Note: the PDK is modified. The flow below ran on ASAP7 with modified .lib files, in which the cells' delays, pin capacitances and power were randomly rescaled. The results are therefore not those of the original ASAP7. The other PDK files (.lef, .gds, wire RC) are unchanged.

$ cat src/rtl/counter_pkg.sv
`default_nettype none
// ============================================================================
//  Module      : counter_pkg
//  Description : Shared opcodes, FSM state encoding and counter pin idle
//                levels for the dual 4-bit counter command sequencer.
//  Revision    : 1.0 - initial release
// ============================================================================
package counter_pkg;

  // Command opcodes carried on CMD_OP
  localparam logic [1:0] OP_NOP   = 2'b00;
  localparam logic [1:0] OP_CLEAR = 2'b01;
  localparam logic [1:0] OP_LOAD  = 2'b10;
  localparam logic [1:0] OP_RUN   = 2'b11;

  // Sequencer state encoding
  typedef enum logic [2:0] {
    ST_IDLE = 3'd0,
    ST_CLR  = 3'd1,
    ST_LD   = 3'd2,
    ST_RUN  = 3'd3,
    ST_FIN  = 3'd4
  } state_t;

  // Inactive levels of the active-low counter control pins
  localparam logic SR_IDLE = 1'b1;
  localparam logic PE_IDLE = 1'b1;

  // RUN event count: a request of zero means a full sixteen events
  function automatic logic [4:0] event_load(input logic [3:0] count);
    return (count == 4'd0) ? 5'd16 : {1'b0, count};
  endfunction

endpackage
`default_nettype wire

$ cat src/rtl/counter_ctrl_seq_tc_event_counter.sv
`default_nettype none
// ============================================================================
//  Module      : tc_event_counter
//  Description : Terminal-count event down-counter and RUN watchdog. Flags
//                the edge carrying the final requested event and the edge on
//                which the watchdog expires.
//  Revision    : 1.0 - initial release
// ============================================================================
module tc_event_counter
  import counter_pkg::*;
#(
  parameter int            TW      = 8,
  parameter logic [TW-1:0] TIMEOUT = 8'd255
) (
  input  logic       clk,
  input  logic       rst,
  input  logic       load,
  input  logic       run,
  input  logic [1:0] sel_in,
  input  logic [3:0] count_in,
  input  logic       tc1,
  input  logic       tc2,
  output logic       last_event,
  output logic       timeout
);

  localparam logic [TW-1:0] WD_LAST = TIMEOUT - 1'b1;

  logic [1:0]    sel;
  logic [4:0]    remaining;
  logic [TW-1:0] wd;
  logic          tc_event;

  // Simultaneous TC1/TC2 on one edge collapse into a single event
  assign tc_event   = (sel[0] & tc1) | (sel[1] & tc2);
  assign last_event = run && tc_event && (remaining == 5'd1);
  assign timeout    = run && (wd == WD_LAST);

  // Latch selection and event budget at RUN accept, then count down and age the watchdog
  always_ff @(posedge clk or posedge rst) begin
    if (rst) begin
      sel       <= 2'b00;
      remaining <= 5'd0;
      wd        <= '0;
    end else if (load) begin
      sel       <= sel_in;
      remaining <= event_load(count_in);
      wd        <= '0;
    end else if (run) begin
      if (tc_event && (remaining != 5'd0)) begin
        remaining <= remaining - 5'd1;
      end
      wd <= wd + 1'b1;
    end
  end

endmodule
`default_nettype wire

$ cat src/rtl/counter_ctrl_seq.sv
`default_nettype none
// ============================================================================
//  Module      : counter_ctrl_seq
//  Description : Command sequencer for a dual 4-bit counter. Executes CLEAR,
//                LOAD and RUN commands taken over a valid/ready handshake,
//                pulses DONE on completion and raises a sticky ERR when a
//                RUN exceeds its watchdog budget.
//  Revision    : 1.0 - initial release
// ============================================================================
module counter_ctrl_seq
  import counter_pkg::*;
#(
  parameter int            TW      = 8,
  parameter logic [TW-1:0] TIMEOUT = 8'd255
) (
  input  logic       CP,
  input  logic       MR,
  input  logic       CMD_VALID,
  output logic       CMD_READY,
  input  logic [1:0] CMD_OP,
  input  logic [1:0] CMD_SEL,
  input  logic [3:0] CMD_DATA,
  input  logic       TC1,
  input  logic       TC2,
  output logic [3:0] P,
  output logic       SR1,
  output logic       SR2,
  output logic       PE,
  output logic       CEP,
  output logic       CET,
  output logic       BUSY,
  output logic       DONE,
  output logic       ERR
);

  state_t state;
  logic   accept;
  logic   run_load;
  logic   in_run;
  logic   last_event;
  logic   timeout;

  // Ready is the only combinational output; it must drop the moment MR rises
  assign CMD_READY = (state == ST_IDLE) && !MR;
  assign accept    = CMD_VALID && CMD_READY;
  assign run_load  = accept && (CMD_OP == OP_RUN);
  assign in_run    = (state == ST_RUN);

  tc_event_counter #(
    .TW      (TW),
    .TIMEOUT (TIMEOUT)
  ) u_tc_event_counter (
    .clk        (CP),
    .rst        (MR),
    .load       (run_load),
    .run        (in_run),
    .sel_in     (CMD_SEL),
    .count_in   (CMD_DATA),
    .tc1        (TC1),
    .tc2        (TC2),
    .last_event (last_event),
    .timeout    (timeout)
  );

  // Command FSM; every pin output is set on the edge entering the state it belongs to
  always_ff @(posedge CP or posedge MR) begin
    if (MR) begin
      state <= ST_IDLE;
      P     <= 4'd0;
      SR1   <= SR_IDLE;
      SR2   <= SR_IDLE;
      PE    <= PE_IDLE;
      CEP   <= 1'b0;
      CET   <= 1'b0;
      BUSY  <= 1'b0;
      DONE  <= 1'b0;
      ERR   <= 1'b0;
    end else begin
      // Single-cycle strobes fall back to their idle levels unless re-driven below
      DONE <= 1'b0;
      SR1  <= SR_IDLE;
      SR2  <= SR_IDLE;
      PE   <= PE_IDLE;
      case (state)
        ST_IDLE: begin
          if (accept) begin
            ERR <= 1'b0;
            case (CMD_OP)
              OP_CLEAR: begin
                state <= ST_CLR;
                SR1   <= ~CMD_SEL[0];
                SR2   <= ~CMD_SEL[1];
                BUSY  <= 1'b1;
              end
              OP_LOAD: begin
                state <= ST_LD;
                P     <= CMD_DATA;
                PE    <= 1'b0;
                BUSY  <= 1'b1;
              end
              OP_RUN: begin
                state <= ST_RUN;
                CEP   <= 1'b1;
                CET   <= 1'b1;
                BUSY  <= 1'b1;
              end
              default: begin
                state <= ST_FIN;
                DONE  <= 1'b1;
              end
            endcase
          end
        end
        ST_CLR, ST_LD: begin
          state <= ST_FIN;
          BUSY  <= 1'b0;
          DONE  <= 1'b1;
        end
        ST_RUN: begin
          // Reaching the final event wins over a watchdog expiring on the same edge
          if (last_event || timeout) begin
            state <= ST_FIN;
            CEP   <= 1'b0;
            CET   <= 1'b0;
            BUSY  <= 1'b0;
            DONE  <= 1'b1;
            ERR   <= !last_event;
          end
        end
        ST_FIN: begin
          state <= ST_IDLE;
        end
        default: begin
          state <= ST_IDLE;
        end
      endcase
    end
  end

endmodule
`default_nettype wire
$ cat config.mk
export PLATFORM = asap7
export DESIGN_NAME = counter_ctrl_seq
export DESIGN_NICKNAME = d
export VERILOG_FILES = /design/src/rtl/counter_pkg.sv /design/src/rtl/counter_ctrl_seq_tc_event_counter.sv /design/src/rtl/counter_ctrl_seq.sv
export SDC_FILE = /design/constraint.sdc
export NUM_CORES = 1
export LEC_CHECK = 0
export BUFFER_PORTS_ARGS = -buffer_cell BUFx2_ASAP7_75t_R
export CORE_ASPECT_RATIO = 1.4
export CORE_MARGIN = 0.5
export CORE_UTILIZATION = 35
export CORNER = WC
export DETAILED_ROUTE_END_ITERATION = 12
export PLACE_DENSITY = 0.59
export SLEW_MARGIN = 10
export SYNTH_ARGS = -nofsm -noshare
export SYNTH_HDL_FRONTEND = slang
export SYNTH_SLANG_ARGS = --single-unit
export WC_NLDM_LIB_FILES = /design/modified/asap7sc7p5t_AO_RVT_SS_nldm_211120.lib /design/modified/asap7sc7p5t_INVBUF_RVT_SS_nldm_220122.lib /design/modified/asap7sc7p5t_OA_RVT_SS_nldm_211120.lib /design/modified/asap7sc7p5t_SIMPLE_RVT_SS_nldm_211120.lib /design/modified/asap7sc7p5t_SEQ_RVT_SS_nldm_220123.lib
$ cat constraint.sdc
# times in ps, capacitances in fF
create_clock -name CP -period 720 [get_ports CP]
set_input_delay 180 -clock CP [delete_from_list [all_inputs] [get_ports CP]]
set_output_delay 180 -clock CP [all_outputs]
set_load 3 [all_outputs]
$ cat asap7_excerpts/config.mk
# Some lines of asap7/config.mk
# A value set with ?= is a default, which the design's own settings replace.
export DONT_USE_CELLS          = *x1p*_ASAP7* *xp*_ASAP7*
export DONT_USE_CELLS          += SDF* ICG*
export IO_PLACER_H             ?= M4
export IO_PLACER_V             ?= M5
export MIN_ROUTING_LAYER       ?= M2
export MIN_CLK_ROUTING_LAYER   ?= M4
export MAX_ROUTING_LAYER       ?= M7
$ cat asap7_excerpts/tech.lef
# Some lines of asap7/lef/asap7_tech_1x_201209.lef
LAYER M1
  TYPE ROUTING ;
  DIRECTION VERTICAL ;
  PITCH 0.036 ;
  WIDTH 0.018 ;
END M1
LAYER M2
  TYPE ROUTING ;
  DIRECTION HORIZONTAL ;
  WIDTH 0.018 ;
  PITCH 0.045 0.036 ;
END M2
LAYER M3
  TYPE ROUTING ;
  DIRECTION VERTICAL ;
  PITCH 0.036 ;
  WIDTH 0.018 ;
END M3
LAYER M4
  TYPE ROUTING ;
  DIRECTION HORIZONTAL ;
  PITCH 0.048 ;
  WIDTH 0.024 ;
END M4
LAYER M5
  TYPE ROUTING ;
  DIRECTION VERTICAL ;
  PITCH 0.048 ;
  WIDTH 0.024 ;
END M5
LAYER M6
  TYPE ROUTING ;
  DIRECTION HORIZONTAL ;
  PITCH 0.064 ;
  WIDTH 0.032 ;
END M6
LAYER M7
  TYPE ROUTING ;
  DIRECTION VERTICAL ;
  PITCH 0.064 ;
  WIDTH 0.032 ;
  TYPE ROUTING ;
  DIRECTION VERTICAL ;
END M7
# Some lines of asap7/lef/asap7sc7p5t_28_R_1x_220121a.lef
SITE asap7sc7p5t
  CLASS CORE ;
  SIZE 0.054 BY 0.270 ;
END asap7sc7p5t
$ cat asap7_excerpts/setRC.tcl
# Some lines of asap7/setRC.tcl
# Resistance in kohm and capacitance in fF, per um of wire. Final timing uses extracted values instead.
set_layer_rc -layer M2 -resistance 4.62311E-02 -capacitance 1.84542E-01
set_layer_rc -layer M3 -resistance 3.63251E-02 -capacitance 1.53955E-01
set_layer_rc -layer M4 -resistance 2.03083E-02 -capacitance 1.89434E-01
set_layer_rc -layer M5 -resistance 1.93005E-02 -capacitance 1.71593E-01
set_layer_rc -layer M6 -resistance 1.18619E-02 -capacitance 1.76146E-01
set_layer_rc -layer M7 -resistance 1.25311E-02 -capacitance 1.47030E-01
set_wire_rc -signal -resistance 3.23151E-02 -capacitance 1.73323E-01
set_wire_rc -clock -resistance 5.13971E-02 -capacitance 1.44549E-01
$ cat asap7_excerpts/modified/cells.lib
/* Modified .lib (not the original ASAP7 values) */
/* An excerpt, not the whole library; the values are the modified ones that the flow read. Cells:
   for some kinds of gate, the type with the most total area after synthesis of run 1. It also
   covers part of the worst setup path after synthesis of run 1. Some of that path's arcs have their
   delay table, with only the index points near the path's slews and loads. Where several tables fit
   an arc's edges, the slowest sets its delay; tables that set no delay on this path are left out.
   The other tables are samples, cut to their first index points. All files have the units and
   conditions of the first. Other cells, attributes and tables are omitted. */
/* /design/modified/asap7sc7p5t_AO_RVT_SS_nldm_211120.lib (modified) */
library (asap7sc7p5t_AO_RVT_SS_nldm_211120) {
  delay_model : table_lookup;
  capacitive_load_unit (1,ff);
  leakage_power_unit : "1pW";
  time_unit : "1ps";
  voltage_unit : "1V";
  nom_voltage : 0.63;
  lu_table_template (delay_template_7x7_x1) {
    variable_1 : input_net_transition;
    variable_2 : total_output_net_capacitance;
  }
  cell (AO21x1_ASAP7_75t_R) {
    area : 0.08748;
    leakage_power () {
      value : 1420.06;
    }
    pin (Y) {
      direction : output;
      function : "(A1 * A2) + (B)";
      timing () {
        related_pin : "A1";
        timing_sense : positive_unate;
        timing_type : combinational;
        cell_rise (delay_template_7x7_x1) {
          index_1 ("5, 10");
          index_2 ("0.72, 1.44");
          values ( \
            "29.4365, 35.7004", \
            "30.9428, 37.2104" \
          );
        }
      }
    }
    pin (A1) {
      direction : input;
      capacitance : 0.504216;
    }
    pin (A2) {
      direction : input;
      capacitance : 0.517687;
    }
    pin (B) {
      direction : input;
      capacitance : 0.518558;
    }
  }
}
/* /design/modified/asap7sc7p5t_INVBUF_RVT_SS_nldm_220122.lib (modified) */
library (asap7sc7p5t_INVBUF_RVT_SS_nldm_211120) {
  lu_table_template (delay_template_7x7_x1) {
    variable_1 : input_net_transition;
    variable_2 : total_output_net_capacitance;
  }
  cell (BUFx2_ASAP7_75t_R) {
    area : 0.0729;
    leakage_power () {
      value : 1772.75;
    }
    pin (Y) {
      direction : output;
      function : "A";
      timing () {
        related_pin : "A";
        timing_sense : positive_unate;
        timing_type : combinational;
        cell_rise (delay_template_7x7_x1) {
          index_1 ("10, 20, 40, 80");
          index_2 ("1.44, 2.88, 5.76, 11.52, 23.04");
          values ( \
            "28.6716, 34.4719, 44.8936, 65.346, 105.555", \
            "32.5877, 38.3357, 48.8755, 69.2477, 109.579", \
            "40.0052, 45.7755, 56.3251, 76.6059, 116.947", \
            "51.1139, 57.0468, 67.7346, 88.1583, 128.367" \
          );
        }
      }
    }
    pin (A) {
      direction : input;
      capacitance : 0.56728;
    }
  }
  cell (INVx1_ASAP7_75t_R) {
    area : 0.04374;
    leakage_power () {
      value : 537.44;
    }
    pin (Y) {
      direction : output;
      function : "!A";
      timing () {
        related_pin : "A";
        timing_sense : negative_unate;
        timing_type : combinational;
        cell_rise (delay_template_7x7_x1) {
          index_1 ("5, 10");
          index_2 ("11.52, 23.04, 46.08");
          values ( \
            "92.5667, 178.672, 350.786", \
            "94.6391, 180.731, 352.87" \
          );
        }
      }
    }
    pin (A) {
      direction : input;
      capacitance : 0.555615;
    }
  }
}
/* /design/modified/asap7sc7p5t_OA_RVT_SS_nldm_211120.lib (modified) */
library (asap7sc7p5t_OA_RVT_SS_nldm_211120) {
  lu_table_template (delay_template_7x7_x1) {
    variable_1 : input_net_transition;
    variable_2 : total_output_net_capacitance;
  }
  power_lut_template (power_template_7x7_x1) {
    variable_1 : input_transition_time;
    variable_2 : total_output_net_capacitance;
  }
  cell (OA21x2_ASAP7_75t_R) {
    area : 0.10206;
    leakage_power () {
      value : 2146.28;
    }
    pin (Y) {
      direction : output;
      function : "(A1 * B) + (A2 * B)";
      timing () {
        related_pin : "B";
        timing_sense : positive_unate;
        timing_type : combinational;
        when : "(A1 * !A2)";
        cell_rise (delay_template_7x7_x1) {
          index_1 ("5, 10, 20");
          index_2 ("1.44, 2.88");
          values ( \
            "55.8471, 66.1945", \
            "58.269, 68.5622", \
            "62.7236, 73.0366" \
          );
        }
      }
      internal_power () {
        related_pin : "B";
        when : "(!A1 * A2)";
        rise_power (power_template_7x7_x1) {
          index_1 ("5, 10");
          index_2 ("1.44, 2.88");
          values ( \
            "0.136277, 0.142264", \
            "0.134371, 0.140146" \
          );
        }
      }
    }
    pin (A1) {
      direction : input;
      capacitance : 0.415534;
    }
    pin (A2) {
      direction : input;
      capacitance : 0.439768;
    }
    pin (B) {
      direction : input;
      capacitance : 0.430602;
    }
  }
}
/* /design/modified/asap7sc7p5t_SIMPLE_RVT_SS_nldm_211120.lib (modified) */
library (asap7sc7p5t_SIMPLE_RVT_SS_nldm_211120) {
  lu_table_template (delay_template_7x7_x1) {
    variable_1 : input_net_transition;
    variable_2 : total_output_net_capacitance;
  }
  power_lut_template (power_template_7x7_x1) {
    variable_1 : input_transition_time;
    variable_2 : total_output_net_capacitance;
  }
  cell (AND3x1_ASAP7_75t_R) {
    area : 0.08748;
    leakage_power () {
      value : 814.212;
    }
    pin (Y) {
      direction : output;
      function : "(A * B * C)";
      timing () {
        related_pin : "A";
        timing_sense : positive_unate;
        timing_type : combinational;
        cell_rise (delay_template_7x7_x1) {
          index_1 ("160, 320");
          index_2 ("2.88, 5.76, 11.52");
          values ( \
            "102.997, 127.302, 174.816", \
            "127.927, 152.505, 200.137" \
          );
        }
      }
    }
    pin (A) {
      direction : input;
      capacitance : 0.576101;
    }
    pin (B) {
      direction : input;
      capacitance : 0.53669;
    }
    pin (C) {
      direction : input;
      capacitance : 0.53586;
    }
  }
  cell (NAND2x1_ASAP7_75t_R) {
    area : 0.08748;
    leakage_power () {
      value : 713.93;
    }
    pin (Y) {
      direction : output;
      function : "(!A) + (!B)";
      timing () {
        related_pin : "A";
        timing_sense : negative_unate;
        timing_type : combinational;
        cell_rise (delay_template_7x7_x1) {
          index_1 ("5, 10");
          index_2 ("0.72, 1.44, 2.88");
          values ( \
            "14.0395, 18.4912, 27.2071", \
            "15.5816, 20.0715, 28.8236" \
          );
        }
      }
      internal_power () {
        related_pin : "B";
        rise_power (power_template_7x7_x1) {
          index_1 ("5, 10, 20");
          index_2 ("0.72, 1.44");
          values ( \
            "0.10219, 0.105387", \
            "0.0979935, 0.101996", \
            "0.0947344, 0.0968933" \
          );
        }
      }
    }
    pin (A) {
      direction : input;
      capacitance : 0.795413;
    }
    pin (B) {
      direction : input;
      capacitance : 0.795022;
    }
  }
  cell (NOR3x1_ASAP7_75t_R) {
    area : 0.16038;
    leakage_power () {
      value : 1060.46;
    }
    pin (Y) {
      direction : output;
      function : "(!A * !B * !C)";
      timing () {
        related_pin : "A";
        timing_sense : negative_unate;
        timing_type : combinational;
        cell_rise (delay_template_7x7_x1) {
          index_1 ("5, 10");
          index_2 ("0.72, 1.44");
          values ( \
            "20.5665, 27.6932", \
            "22.1438, 29.3477" \
          );
        }
      }
    }
    pin (A) {
      direction : input;
      capacitance : 1.42215;
    }
    pin (B) {
      direction : input;
      capacitance : 1.37856;
    }
    pin (C) {
      direction : input;
      capacitance : 1.32667;
    }
  }
  cell (OR3x1_ASAP7_75t_R) {
    area : 0.08748;
    leakage_power () {
      value : 564.818;
    }
    pin (Y) {
      direction : output;
      function : "(A) + (B) + (C)";
      timing () {
        related_pin : "A";
        timing_sense : positive_unate;
        timing_type : combinational;
        cell_rise (delay_template_7x7_x1) {
          index_1 ("40, 80");
          index_2 ("0.72, 1.44, 2.88");
          values ( \
            "33.1448, 38.599, 49.0924", \
            "41.191, 46.7455, 57.2679" \
          );
        }
      }
    }
    pin (A) {
      direction : input;
      capacitance : 0.543687;
    }
    pin (B) {
      direction : input;
      capacitance : 0.505794;
    }
    pin (C) {
      direction : input;
      capacitance : 0.50631;
    }
  }
  cell (TIEHIx1_ASAP7_75t_R) {
    area : 0.04374;
    leakage_power () {
      value : 0.970527;
    }
    pin (H) {
      direction : output;
      function : "1";
    }
  }
  cell (XOR2x2_ASAP7_75t_R) {
    area : 0.16038;
    leakage_power () {
      value : 3291.53;
    }
    pin (Y) {
      direction : output;
      function : "(A * !B) + (!A * B)";
      timing () {
        related_pin : "A";
        timing_sense : positive_unate;
        timing_type : combinational;
        when : "!B";
        cell_rise (delay_template_7x7_x1) {
          index_1 ("5, 10, 20");
          index_2 ("1.44, 2.88, 5.76");
          values ( \
            "31.7487, 37.6169, 47.7279", \
            "33.1486, 39.0043, 49.1081", \
            "35.5602, 41.4157, 51.5032" \
          );
        }
      }
    }
    pin (A) {
      direction : input;
      capacitance : 0.643914;
    }
    pin (B) {
      direction : input;
      capacitance : 0.684879;
    }
  }
}
/* /design/modified/asap7sc7p5t_SEQ_RVT_SS_nldm_220123.lib (modified) */
library (asap7sc7p5t_SEQ_RVT_SS_nldm_220123) {
  lu_table_template (delay_template_7x7) {
    variable_1 : input_net_transition;
    variable_2 : total_output_net_capacitance;
  }
  power_lut_template (passive_power_template_7x1) {
    variable_1 : input_transition_time;
  }
  cell (DFFASRHQNx1_ASAP7_75t_R) {
    area : 0.37908;
    leakage_power () {
      value : 2682.94;
    }
    pin (QN) {
      direction : output;
      function : "IQN";
      timing () {
        related_pin : "CLK";
        timing_sense : non_unate;
        timing_type : rising_edge;
        cell_rise (delay_template_7x7) {
          index_1 ("5, 10, 20");
          index_2 ("0.72, 1.44, 2.88");
          values ( \
            "71.6405, 79.3648, 92.1732", \
            "73.3904, 81.1287, 93.9333", \
            "76.9228, 84.6685, 97.4748" \
          );
        }
      }
    }
    pin (CLK) {
      direction : input;
      capacitance : 0.442662;
      internal_power () {
        when : "(!D * !RESETN * !SETN * !QN)";
        rise_power (passive_power_template_7x1) {
          index_1 ("5, 10");
          values ( \
            "0.18255, 0.181199" \
          );
        }
      }
    }
    pin (D) {
      direction : input;
      capacitance : 0.538367;
    }
    pin (RESETN) {
      direction : input;
      capacitance : 0.718106;
    }
    pin (SETN) {
      direction : input;
      capacitance : 1.04694;
    }
    ff (IQN,IQNN) {
      clear : "!SETN";
      clocked_on : "CLK";
      next_state : "!D";
      preset : "!RESETN";
    }
  }
}
(results with the modified .lib)
* The excerpt's cells in the synthesized netlist of run 1 *
cells by type
  cell type                      count  total area (µm²)
  DFFASRHQNx1                    29     10.993
  NAND2x1                        15     1.312
  OA21x2                         11     1.123
  BUFx2                          15     1.094
  AND3x1                         11     0.962
  INVx1                          22     0.962
  OR3x1                          7      0.612
  XOR2x2                         3      0.481
  AO21x1                         4      0.350
  NOR3x1                         1      0.160
  TIEHIx1                        1      0.044
  types not in the excerpt (19)  41     4.709
  total                          160    22.803

* Worst setup path after synthesis of run 1, arc by arc *
OpenSTA, ideal clock, no wires.

launch
  path type = input -> register
  input arrival = 180.0 ps

arcs
  cell type  arc     transitions   input slew (ps)  load (fF)  arc delay (ps)  arrival at the output (ps)
  INVx1      A -> Y  fall -> rise  0.0              23.15      177.4           357.4
  AND3x1     A -> Y  rise -> rise  386.3            3.69       145.2           502.6
  AND3x1     C -> Y  rise -> rise  84.8             0.57       59.2            561.9
  BUFx2      A -> Y  rise -> rise  24.8             5.85       51.0            612.8
  OR3x1      A -> Y  rise -> rise  51.2             0.43       33.2            646.0
  OA21x2     B -> Y  rise -> rise  14.0             0.57       53.8            699.8
  BUFx2      A -> Y  rise -> rise  25.4             0.54       31.0            730.8

end of the path
  arrival time = 730.8 ps
  data required time = 688.0 ps
  path slack = -42.8 ps

(results with the modified .lib)
==> reports/results.tsv, run 1 <==
stage	metric	value	unit
detailed_routing	ant_nets	0	
cts	path_clk_slew	48	ps
cells_and_area	layout.nets	219	
die	core-area	63.8	µm²
detailed_routing	m4_length	18	µm
detailed_routing	wl_per_cell	1.40	µm
cts	ctsHoldBuffers	0	
grt	grt_pass1_vias	1466	
detailed_routing	first_pass_iters	2	
cts	numCtsBuffers	5	
sta	post-route-period-util	81.8	%
cts	post-cts-setup-buffer-count	0	
cts	clk_latency	83	ps
synthesis	seq_area_frac_synth	48.2	%
placed_design	placed_cell_area	26.9	µm²
grt	grt_max_degree	22	
worst_setup_path	start_kind	flop	
cts	cts_buffer_depth	2	
detailed_routing	drcViolationCount	0	
sta	slew_viol_final	0	
sta	hold_viol_final	0	
synthesis	postSynthAreaPerCell	0.143	µm²
synthesis	ys_types	30	
detailed_routing	viasPerCell	5.51	
cts	tritoncts	done	
sta	relSlewSlack	47.9	%
cells_and_area	stdcell_area	27.7	µm²
hold_path	holdPathStages	2	
detailed_routing	wl	387	µm
sta	setup_viol	0	
cts	cts-root-buf	BUFx2	
placed_design	dp_hpwl	297	µm
pwr	leakagePower	184	nW
cells_and_area	n_antenna_cell	0	
pwr	powerDensity	4680	mW/mm²
synthesis	yosysWarnings	1	
die	die_h	10.5	µm
worst_setup_path	crit_type	reg2reg	
worst_setup_path	crit_fanout	8	
sta	hold_ws	98.6	ps
placed_design	io_buffer_count	25	
cells_and_area	syn2layout_area_growth	21.4	%
die	placement_rows	35	
worst_setup_path	endpoint_kind	flop	
cts	cts-resized-gates	0	
synthesis	synth_flop_cell	DFFASRHQNx1	
worst_setup_path	path_cells	INVx3, NOR3x1, OA211x2, OAI21x1, OA21x2	
die	die_width	7.82	µm
hold_path	hold_path.class	reg2reg	
worst_setup_path	rrSetupSlack	131	ps
sta	max_freq	1700	MHz
synthesis	yosysTopAreaCell	DFFASRHQNx1	
synthesis	yosysTopAreaCellShare	48.2	%
worst_setup_path	slowest_delay	191	ps
die	die-area	82.5	µm²
run_status	outcome	finished clean	
synthesis	synth_common_cells	DFFASRHQNx1 (29), INVx1 (22), BUFx2 (15), NAND2x1 (15)	
cts	cts_num_sinks	29	
grt	grt_usage	6.36	%
detailed_routing	m2Wirelength	138	µm
job	drv_cap	0	
sta	rsz0062_at_grt	no	
synthesis	syn_inst	160	
sta	period_needed	589	ps
grt	gr-total-overflow	0	
synthesis	async_reset_ff_share	100	%
sta	finClkSkew	7.14	ps
die	io_pins	26	
detailed_routing	vias	1525	
grt	grt_pass1_wl	636	µm
placed_design	place_congestion	0.521	
synthesis	syn_area	22.8	µm²
detailed_routing	dr_wl_m3	215	µm
synthesis	synth_area_leaders	DFFASRHQNx1 (48%), NAND2x1 (5.8%), OA21x2 (4.9%)	
pwr	irDropWorstVdd	0.938	mV
worst_setup_path	cp.arrival	645	ps
die	start_util	35.7	%
cts	htreeDepth	2	
cells_and_area	drive_gt1_share	32.9	%
synthesis	yosysMostFrequentCell	DFFASRHQNx1	
worst_setup_path	cp.required	776	ps
cells_and_area	fillCellCount	366	
detailed_routing	drt_iter0_drc	63	
sta	setup_tns	0	ps
sta	tightestPinTransition	167	ps
worst_setup_path	reg2reg_depth	5	
worst_setup_path	critPathSlowestCell	OA211x2	
synthesis	yosys_register_bits	29	
==> flip-flops by register name (all words and copies together), names as in the netlist <==
register and count:
u_tc_event_counter.wd 8, u_tc_event_counter.remaining 5, P 4, state 3, u_tc_event_counter.sel 2, BUSY 1, CET 1, DONE 1
ERR 1, PE 1, SR1 1, SR2 1
==> layer usage <==
layer  track usage (%)  share of wire (%)  up-vias
M2                12.6                 36      853
M6                   0                  0        0
M5                2.39                3.9        0
M7                   0                  0        -
M3                13.9                 56       58
M4                1.93                4.7       25
M1                   -                  -      589
==> stage by stage <==
| stage | total power [mW] | utilization (%) | instances | setup slack, ps |
|---|---|---|---|---|
| after detailed placement | 0.106 | 42.1 | 269 | 94.8 |
| after global routing | 0.135 | 43.4 | 277 | 114 |
| after global placement | 0.105 | 42.1 | 269 | 101 |
| after CTS | 0.130 | 43.4 | 277 | 130 |
| after floorplan | 0.102 | - | 188 | 75.1 |
| final | 0.130 | 43.4 | 277 | 131 |
==> cells in the final DEF (no fill, tap or decap), drive strengths merged, types with 4 or more instances in the layout <==
cell type,count
BUF,34
OR4,4
INV,24
OAI21,5
OR3,7
OR5,4
DFFASRHQN,29
AND3,11
OA21,11
AND2,6
TIEHI,29
AO21,4
NAND2,15
OA211,4
==> report_power, final <==
group,switching (mW),internal [mW]
clock network,0.0130,0.0118
registers,0.0104,0.0419
logic,0.0283,0.0239
==> cell families after synthesis <==
group	synth area share (%)
buffers and inverters	9.72
and+or+nand+nor	23.3
other	0.192
xor gates and xnor gates	3.52
AOI/OAI and AO/OA	15.1
DFF	48.2
==> worst max-delay path, delay by kind of cell, from the launching register on <==
kind / cells / cell delay, ps
AO/OA/AOI/OAI: 3 / 314
flip-flops: 1 / 129
AND/OR/NAND/NOR: 1 / 84
buffers and inverters: 1 / 32
==> path summary, 6_finish.rpt <==
path,start,end
setup / recovery,state[2],BUSY
hold / removal,u_tc_event_counter.remaining[4],u_tc_event_counter.remaining[4]
setup reg to reg,state[2],BUSY
hold reg to reg,u_tc_event_counter.remaining[4],u_tc_event_counter.remaining[4]
max in group asynchronous,MR,SR1
min in group asynchronous,MR,P[0]
==> layout make-up <==
cell class / count / area [µm²] / share of cell area (%)
clock buffers: 7 / 0.773 / 2.79
clock inverters: 1 / 0.0437 / 0.158
inverters: 23 / 1.05 / 3.79
multi-input cells: 91 / 9.55 / 34.5
flip-flops and latches: 29 / 11.0 / 39.7
well taps: 70 / 2.04 / 7.37
tie cells: 29 / 1.27 / 4.58
repair buffers: 27 / 1.97 / 7.11
Note: power is estimated with default switching activity, not from simulation.
==> run 2: changes to the inputs <==
- clock period: 720 -> 530 ps (I/O delays scaled with it)
(results with the modified .lib)
==> reports/results.tsv, run 2 (synthesis gave the netlist of run 1 again) <==
stage	metric	value	unit	change
hold_path	hp-start	CMD_DATA[0]		
pwr	irDropWorstVdd	1.05	mV	+12%
cts	clk_latency	81	ps	-2 ps
detailed_routing	wl	375	µm	-3.1%
die	placement_rows	35		unchanged
sta	hold_viol_final	0		unchanged
worst_setup_path	endpoint_kind	flop		
cts	cts_num_sinks	29		unchanged
grt	grt_max_degree	16		-27%
cells_and_area	layout.nets	228		+4.1%
cells_and_area	drive_gt1_share	36.3	%	+3.4 points
detailed_routing	vias	1546		+1.4%
worst_setup_path	cp.required	584	ps	-192 ps
sta	slew_viol_final	0		unchanged
pwr	leakagePower	196	nW	+6.2%
cells_and_area	regMostFlops	u_tc_event_counter.wd		
sta	finClkSkew	7.05	ps	-0.0863 ps
worst_setup_path	slowest_delay	123	ps	-69 ps
worst_setup_path	path_cells	OR5x1, OR4x1, OA211x2, OAI21x1, OA21x2		
cells_and_area	syn2layout_area_growth	24.0	%	
placed_design	place_congestion	0.525		+0.81%
detailed_routing	first_pass_iters	3		+1
sta	setup_viol	1		+1
sta	period_needed	532	ps	-57.6 ps
sta	setup_tns	-1.70	ps	-1.70 ps
sta	max_freq	1880	MHz	+11%
cells_and_area	largest_reg_flops	8		unchanged
grt	grt_pass1_wl	652	µm	+2.5%
worst_setup_path	crit_type	reg2reg		
pwr	powerDensity	6000	mW/mm²	+28%
detailed_routing	ant_nets	0		unchanged
die	die-area	82.5	µm²	unchanged
grt	gr-total-overflow	0		unchanged
worst_setup_path	crit_family	compound AO/OA/AOI/OAI gates		
sta	post-route-period-util	100	%	+18 points
worst_setup_path	start_kind	flop		
grt	grt_usage	6.34	%	-0.019 points
worst_setup_path	reg2reg_depth	5		unchanged
die	die_width	7.82	µm	unchanged
placed_design	preCtsSetupSlack	-6.25	ps	-101 ps
cells_and_area	final_cell_mix	BUFx2 (40), DFFASRHQNx1 (29), TIEHIx1 (29), INVx1 (22), NAND2x1 (15)		
cts	numCtsBuffers	5		unchanged
grt	grt_pass1_vias	1547		+5.5%
worst_setup_path	cp.arrival	586	ps	-59 ps
cts	path_clk_slew	46	ps	-3 ps
hold_path	hold_path.class	in2reg		
sta	hold_ws	93.6	ps	-5.00 ps
run_status	violations	negative setup slack		
cts	htreeDepth	2		unchanged
worst_setup_path	path_buf_inv	0		-1
detailed_routing	wl_per_cell	1.32	µm	-5.8%
die	die_h	10.5	µm	unchanged
pwr	finalPower	0.170	mW	+31%
placed_design	io_buffer_count	25		unchanged
worst_setup_path	r2r_end	BUSY		
sta	tightestPinTransition	120	ps	-46.8 ps
worst_setup_path	crit_fanout	4		-4
cells_and_area	final_common_cell	BUFx2		
cells_and_area	n_antenna_cell	0		unchanged
job	drv_cap	0		unchanged
sta	relSlewSlack	62.5	%	+15 points
detailed_routing	drt_iter0_drc	11		-83%
die	start_util	35.7	%	unchanged
placed_design	dp_hpwl	299	µm	+0.40%
die	core-area	63.8	µm²	unchanged
cts	cts_buffer_depth	2		unchanged
detailed_routing	drcViolationCount	0		unchanged
worst_setup_path	critPathSlowestCell	OA211x2		
hold_path	holdPathStages	3		+1
sta	rsz0062_at_grt	yes		
run_status	outcome	complete, but fails checks		
sta	worst_slack	-1.70	ps	-132 ps
cells_and_area	reg_top3	u_tc_event_counter.wd x8, u_tc_event_counter.remaining x5, P x4		
worst_setup_path	rrSetupSlack	-2	ps	-132 ps
worst_setup_path	timing.rr.start	u_tc_event_counter.wd[3]		
hold_path	min_to	u_tc_event_counter.remaining[4]		
die	io_pins	26		unchanged
detailed_routing	viasPerCell	5.42		-1.5%
cts	tritoncts	done		
cts	cts-root-buf	BUFx2		
cts	ctsHoldBuffers	0		unchanged
## run 2: cell count changes in the layout (fill, tap and decap cells not counted), sizes merged
cell and delta:
BUF +8
## run 2: worst min-delay path, delay by kind of cell
| family | cells | cell delay [ps] |
|---|---|---|
| AND/OR/NAND/NOR | 2 | 45 |
| buffers and inverters | 1 | 25 |
## run 2: how the worst max path moves through the flow
stage | cells after the start | startpoint | slack, ps | to
CTS | 5 | u_tc_event_counter.wd[3] | -2 | BUSY
floorplan | 6 | u_tc_event_counter.wd[1] | -23 | BUSY
global placement | 5 | u_tc_event_counter.wd[3] | -2 | BUSY
finish | 5 | u_tc_event_counter.wd[3] | -2 | BUSY
detailed placement | 5 | u_tc_event_counter.wd[3] | -6 | BUSY
global route | 5 | u_tc_event_counter.wd[3] | -18 | BUSY
## run 2: power by group
part           leakage, nW  internal [mW]  switching [mW]  total [mW]
logic                  143         0.0337          0.0391      0.0729
registers             45.0         0.0570          0.0131      0.0702
clock network         7.80         0.0101          0.0165      0.0267
total                  196          0.101          0.0688       0.170
## run 2: routing by layer
layer	global-route usage, %	routed length, µm
M2	12.9	132
M3	13.7	210
M4	1.67	19
M5	2.55	12
M6	0	0
M7	0	0
## run 2: final cells by class
cell class	instances	area, µm²
clock buffers	6	0.539
clock inverters	1	0.0437
fillers	367	35.5
inverters	23	1.06
multi-input cells	91	9.68
flip-flops and latches	29	11.0
well taps	70	2.04
tie cells	29	1.27
repair buffers	36	2.64
## run 2: repair_timing
item / in CTS / in global routing
pin swaps: 1 / 0
resized for setup: 0 / 1
endpoints found under the setup margin: 3 / 8
setup buffers: 1 / 0
## run 2: metrics by stage
step                      area, µm²  util (%)  cells
after detailed placement       27.6      43.2    277
after global placement         27.6      43.2    277
after global routing           28.3      44.3    285
after CTS                      28.3      44.3    285
after floorplan                24.2         -    188
final                          28.3      44.3    285
==> run 3: changes to the inputs <==
==> constraint.sdc (replaced) <==
# times in ps, capacitances in fF
create_clock -name CP -period 530 [get_ports CP]
set_input_delay 26.5 -clock CP [delete_from_list [all_inputs] [get_ports CP]]
set_output_delay 26.5 -clock CP [all_outputs]
set_load 3 [all_outputs]
(results with the modified .lib)
==> reports/results.tsv, run 3 (synthesis gave the netlist of run 1 again) <==
stage	metric	value	unit	change
run_status	outcome	finished clean		
cells_and_area	largest_reg_flops	8		unchanged
pwr	leakagePower	211	nW	+7.9%
hold_path	hp-start	CMD_OP[1]		
grt	grt_pass1_vias	1524		-1.5%
die	core-area	63.8	µm²	unchanged
pwr	irDropWorstVdd	1.17	mV	+12%
sta	max_freq	1890	MHz	+0.55%
cts	clk_latency	81	ps	about the same
detailed_routing	wl	380	µm	+1.3%
placed_design	dp_hpwl	297	µm	-0.54%
cts	htreeDepth	2		unchanged
cts	cts_buffer_depth	2		unchanged
worst_setup_path	rrSetupSlack	1	ps	+3 ps
sta	setup_tns	0	ps	+1.70 ps
detailed_routing	viasPerCell	5.28		-2.7%
sta	hold_ws	7.06	ps	-86.5 ps
grt	gr-total-overflow	0		unchanged
cells_and_area	stdcell_area	29.2	µm²	+3.2%
cts	cts-root-buf	BUFx2		
detailed_routing	ant_nets	0		unchanged
sta	worst_slack	1.21	ps	+2.91 ps
detailed_routing	wl_per_cell	1.28	µm	-2.4%
detailed_routing	drcViolationCount	0		unchanged
placed_design	place_congestion	0.535		+1.8%
hold_path	holdPathStages	2		-1
sta	slew_viol_final	0		unchanged
worst_setup_path	start_kind	flop		
die	die_width	7.82	µm	unchanged
hold_path	min_to	SR1		
sta	period_needed	529	ps	-2.91 ps
detailed_routing	m2Wirelength	139	µm	+5.3%
grt	grt_pass1_wl	649	µm	-0.46%
placed_design	io_buffer_count	25		unchanged
die	io_pins	26		unchanged
placed_design	preCtsSetupSlack	4.96	ps	+11.2 ps
cts	numCtsBuffers	5		unchanged
cts	path_clk_slew	47	ps	about the same
detailed_routing	dr.max_layer_used	M5		
grt	grt_max_degree	31		+15
detailed_routing	first_pass_iters	5		+2
job	drv_cap	0		unchanged
die	die-area	82.5	µm²	unchanged
grt	grt_usage	6.33	%	-0.0096 points
cts	cts_num_sinks	29		unchanged
worst_setup_path	r2r_end	BUSY		
cells_and_area	layout.nets	238		+4.4%
sta	tightestPinTransition	229	ps	+109 ps
worst_setup_path	crit_fanout	5		+1
cts	tritoncts	done		
cells_and_area	drive_gt1_share	38.9	%	+2.7 points
pwr	powerDensity	6200	mW/mm²	+3.3%
sta	relSlewSlack	28.4	%	-34 points
placed_design	placed_cell_area	27.7	µm²	+0.58%
worst_setup_path	cp.required	583	ps	about the same
cells_and_area	reg_top3	u_tc_event_counter.wd x8, u_tc_event_counter.remaining x5, P x4		
die	placement_rows	35		unchanged
cells_and_area	regMostFlops	u_tc_event_counter.wd		
hold_path	hold_path.class	in2reg		
worst_setup_path	crit_type	reg2reg		
detailed_routing	vias	1563		+1.1%
cells_and_area	final_common_cell	BUFx2		
cells_and_area	n_antenna_cell	0		unchanged
die	die_h	10.5	µm	unchanged
worst_setup_path	endpoint_kind	flop		
worst_setup_path	timing.rr.start	u_tc_event_counter.wd[3]		
sta	hold_viol_final	0		unchanged
detailed_routing	dr_wl_m3	207	µm	-1.4%
cts	cts-resized-gates	0		unchanged
sta	finClkSkew	6.97	ps	-0.0788 ps
die	start_util	35.7	%	unchanged
detailed_routing	m4_length	18	µm	-5.3%
sta	rsz0062_at_grt	yes		
worst_setup_path	reg2reg_depth	5		unchanged
sta	setup_viol	0		-1
sta	post-route-period-util	99.8	%	-0.55 points
detailed_routing	drt_iter0_drc	45		+34
cells_and_area	syn2layout_area_growth	27.9	%	
cells_and_area	final_cell_mix	BUFx2 (51), DFFASRHQNx1 (29), TIEHIx1 (29), INVx1 (21), NAND2x1 (15)		
worst_setup_path	cp.arrival	582	ps	-4 ps
## run 3: cell count changes in the layout (fill, tap and decap cells not counted), sizes merged
cell / previous run / this run
BUF: 42 / 54
INV: 24 / 23
## run 3: power breakdown
part | switching [mW] | internal, mW | total [mW]
sequential | 0.0121 | 0.0570 | 0.0692
combinational | 0.0411 | 0.0345 | 0.0757
clock | 0.0173 | 0.0188 | 0.0361
total | 0.0705 | 0.110 | 0.181
## run 3: repair_timing
item                       in CTS  in global routing
cloned                          0                  0
hold buffers                    6                  0
setup endpoints to repair       1                  3
pin swaps                       1                  2
setup buffers                   0                  1
hold endpoints to repair        5                  0
## run 3: cell type report
cell class,count,area [µm²]
well taps,70,2.04
fillers,342,34.6
inverters,23,1.05
flip-flops and latches,29,11.0
tie cells,29,1.27
clock buffers,8,0.919
repair buffers,46,3.35
multi-input cells,91,9.55
## run 3: stage by stage
step	power, mW	utilization [%]	instances
2_1_floorplan	0.139	-	188
3_3_place_gp	0.146	43.5	281
3_5_place_dp	0.146	43.5	281
4_1_cts	0.182	45.6	295
5_1_grt	0.189	45.7	296
6_report	0.181	45.7	296
## run 3: how the worst max path moves through the flow
stage                              from  endpoint  slack, ps
3_3_place_gp   u_tc_event_counter.wd[3]      BUSY         10
2_1_floorplan  u_tc_event_counter.wd[1]      BUSY        -23
3_5_place_dp   u_tc_event_counter.wd[3]      BUSY          5
5_1_grt        u_tc_event_counter.wd[3]      BUSY        -20
4_1_cts        u_tc_event_counter.wd[3]      BUSY          3
6_report       u_tc_event_counter.wd[3]      BUSY          1
## run 3: worst max-delay path, stage by stage, from the launching register on
cell	delay (ps)
DFFASRHQNx1	95
OR5x1	91
OR4x1	74
OA211x2	125
OAI21x1	43
OA21x2	71
## run 3: layer usage
layer	up-vias	global-route usage, %
M1	627	-
M2	851	12.7
M3	61	14.0
M4	24	1.57
M5	0	2.39
M6	0	0
M7	-	0
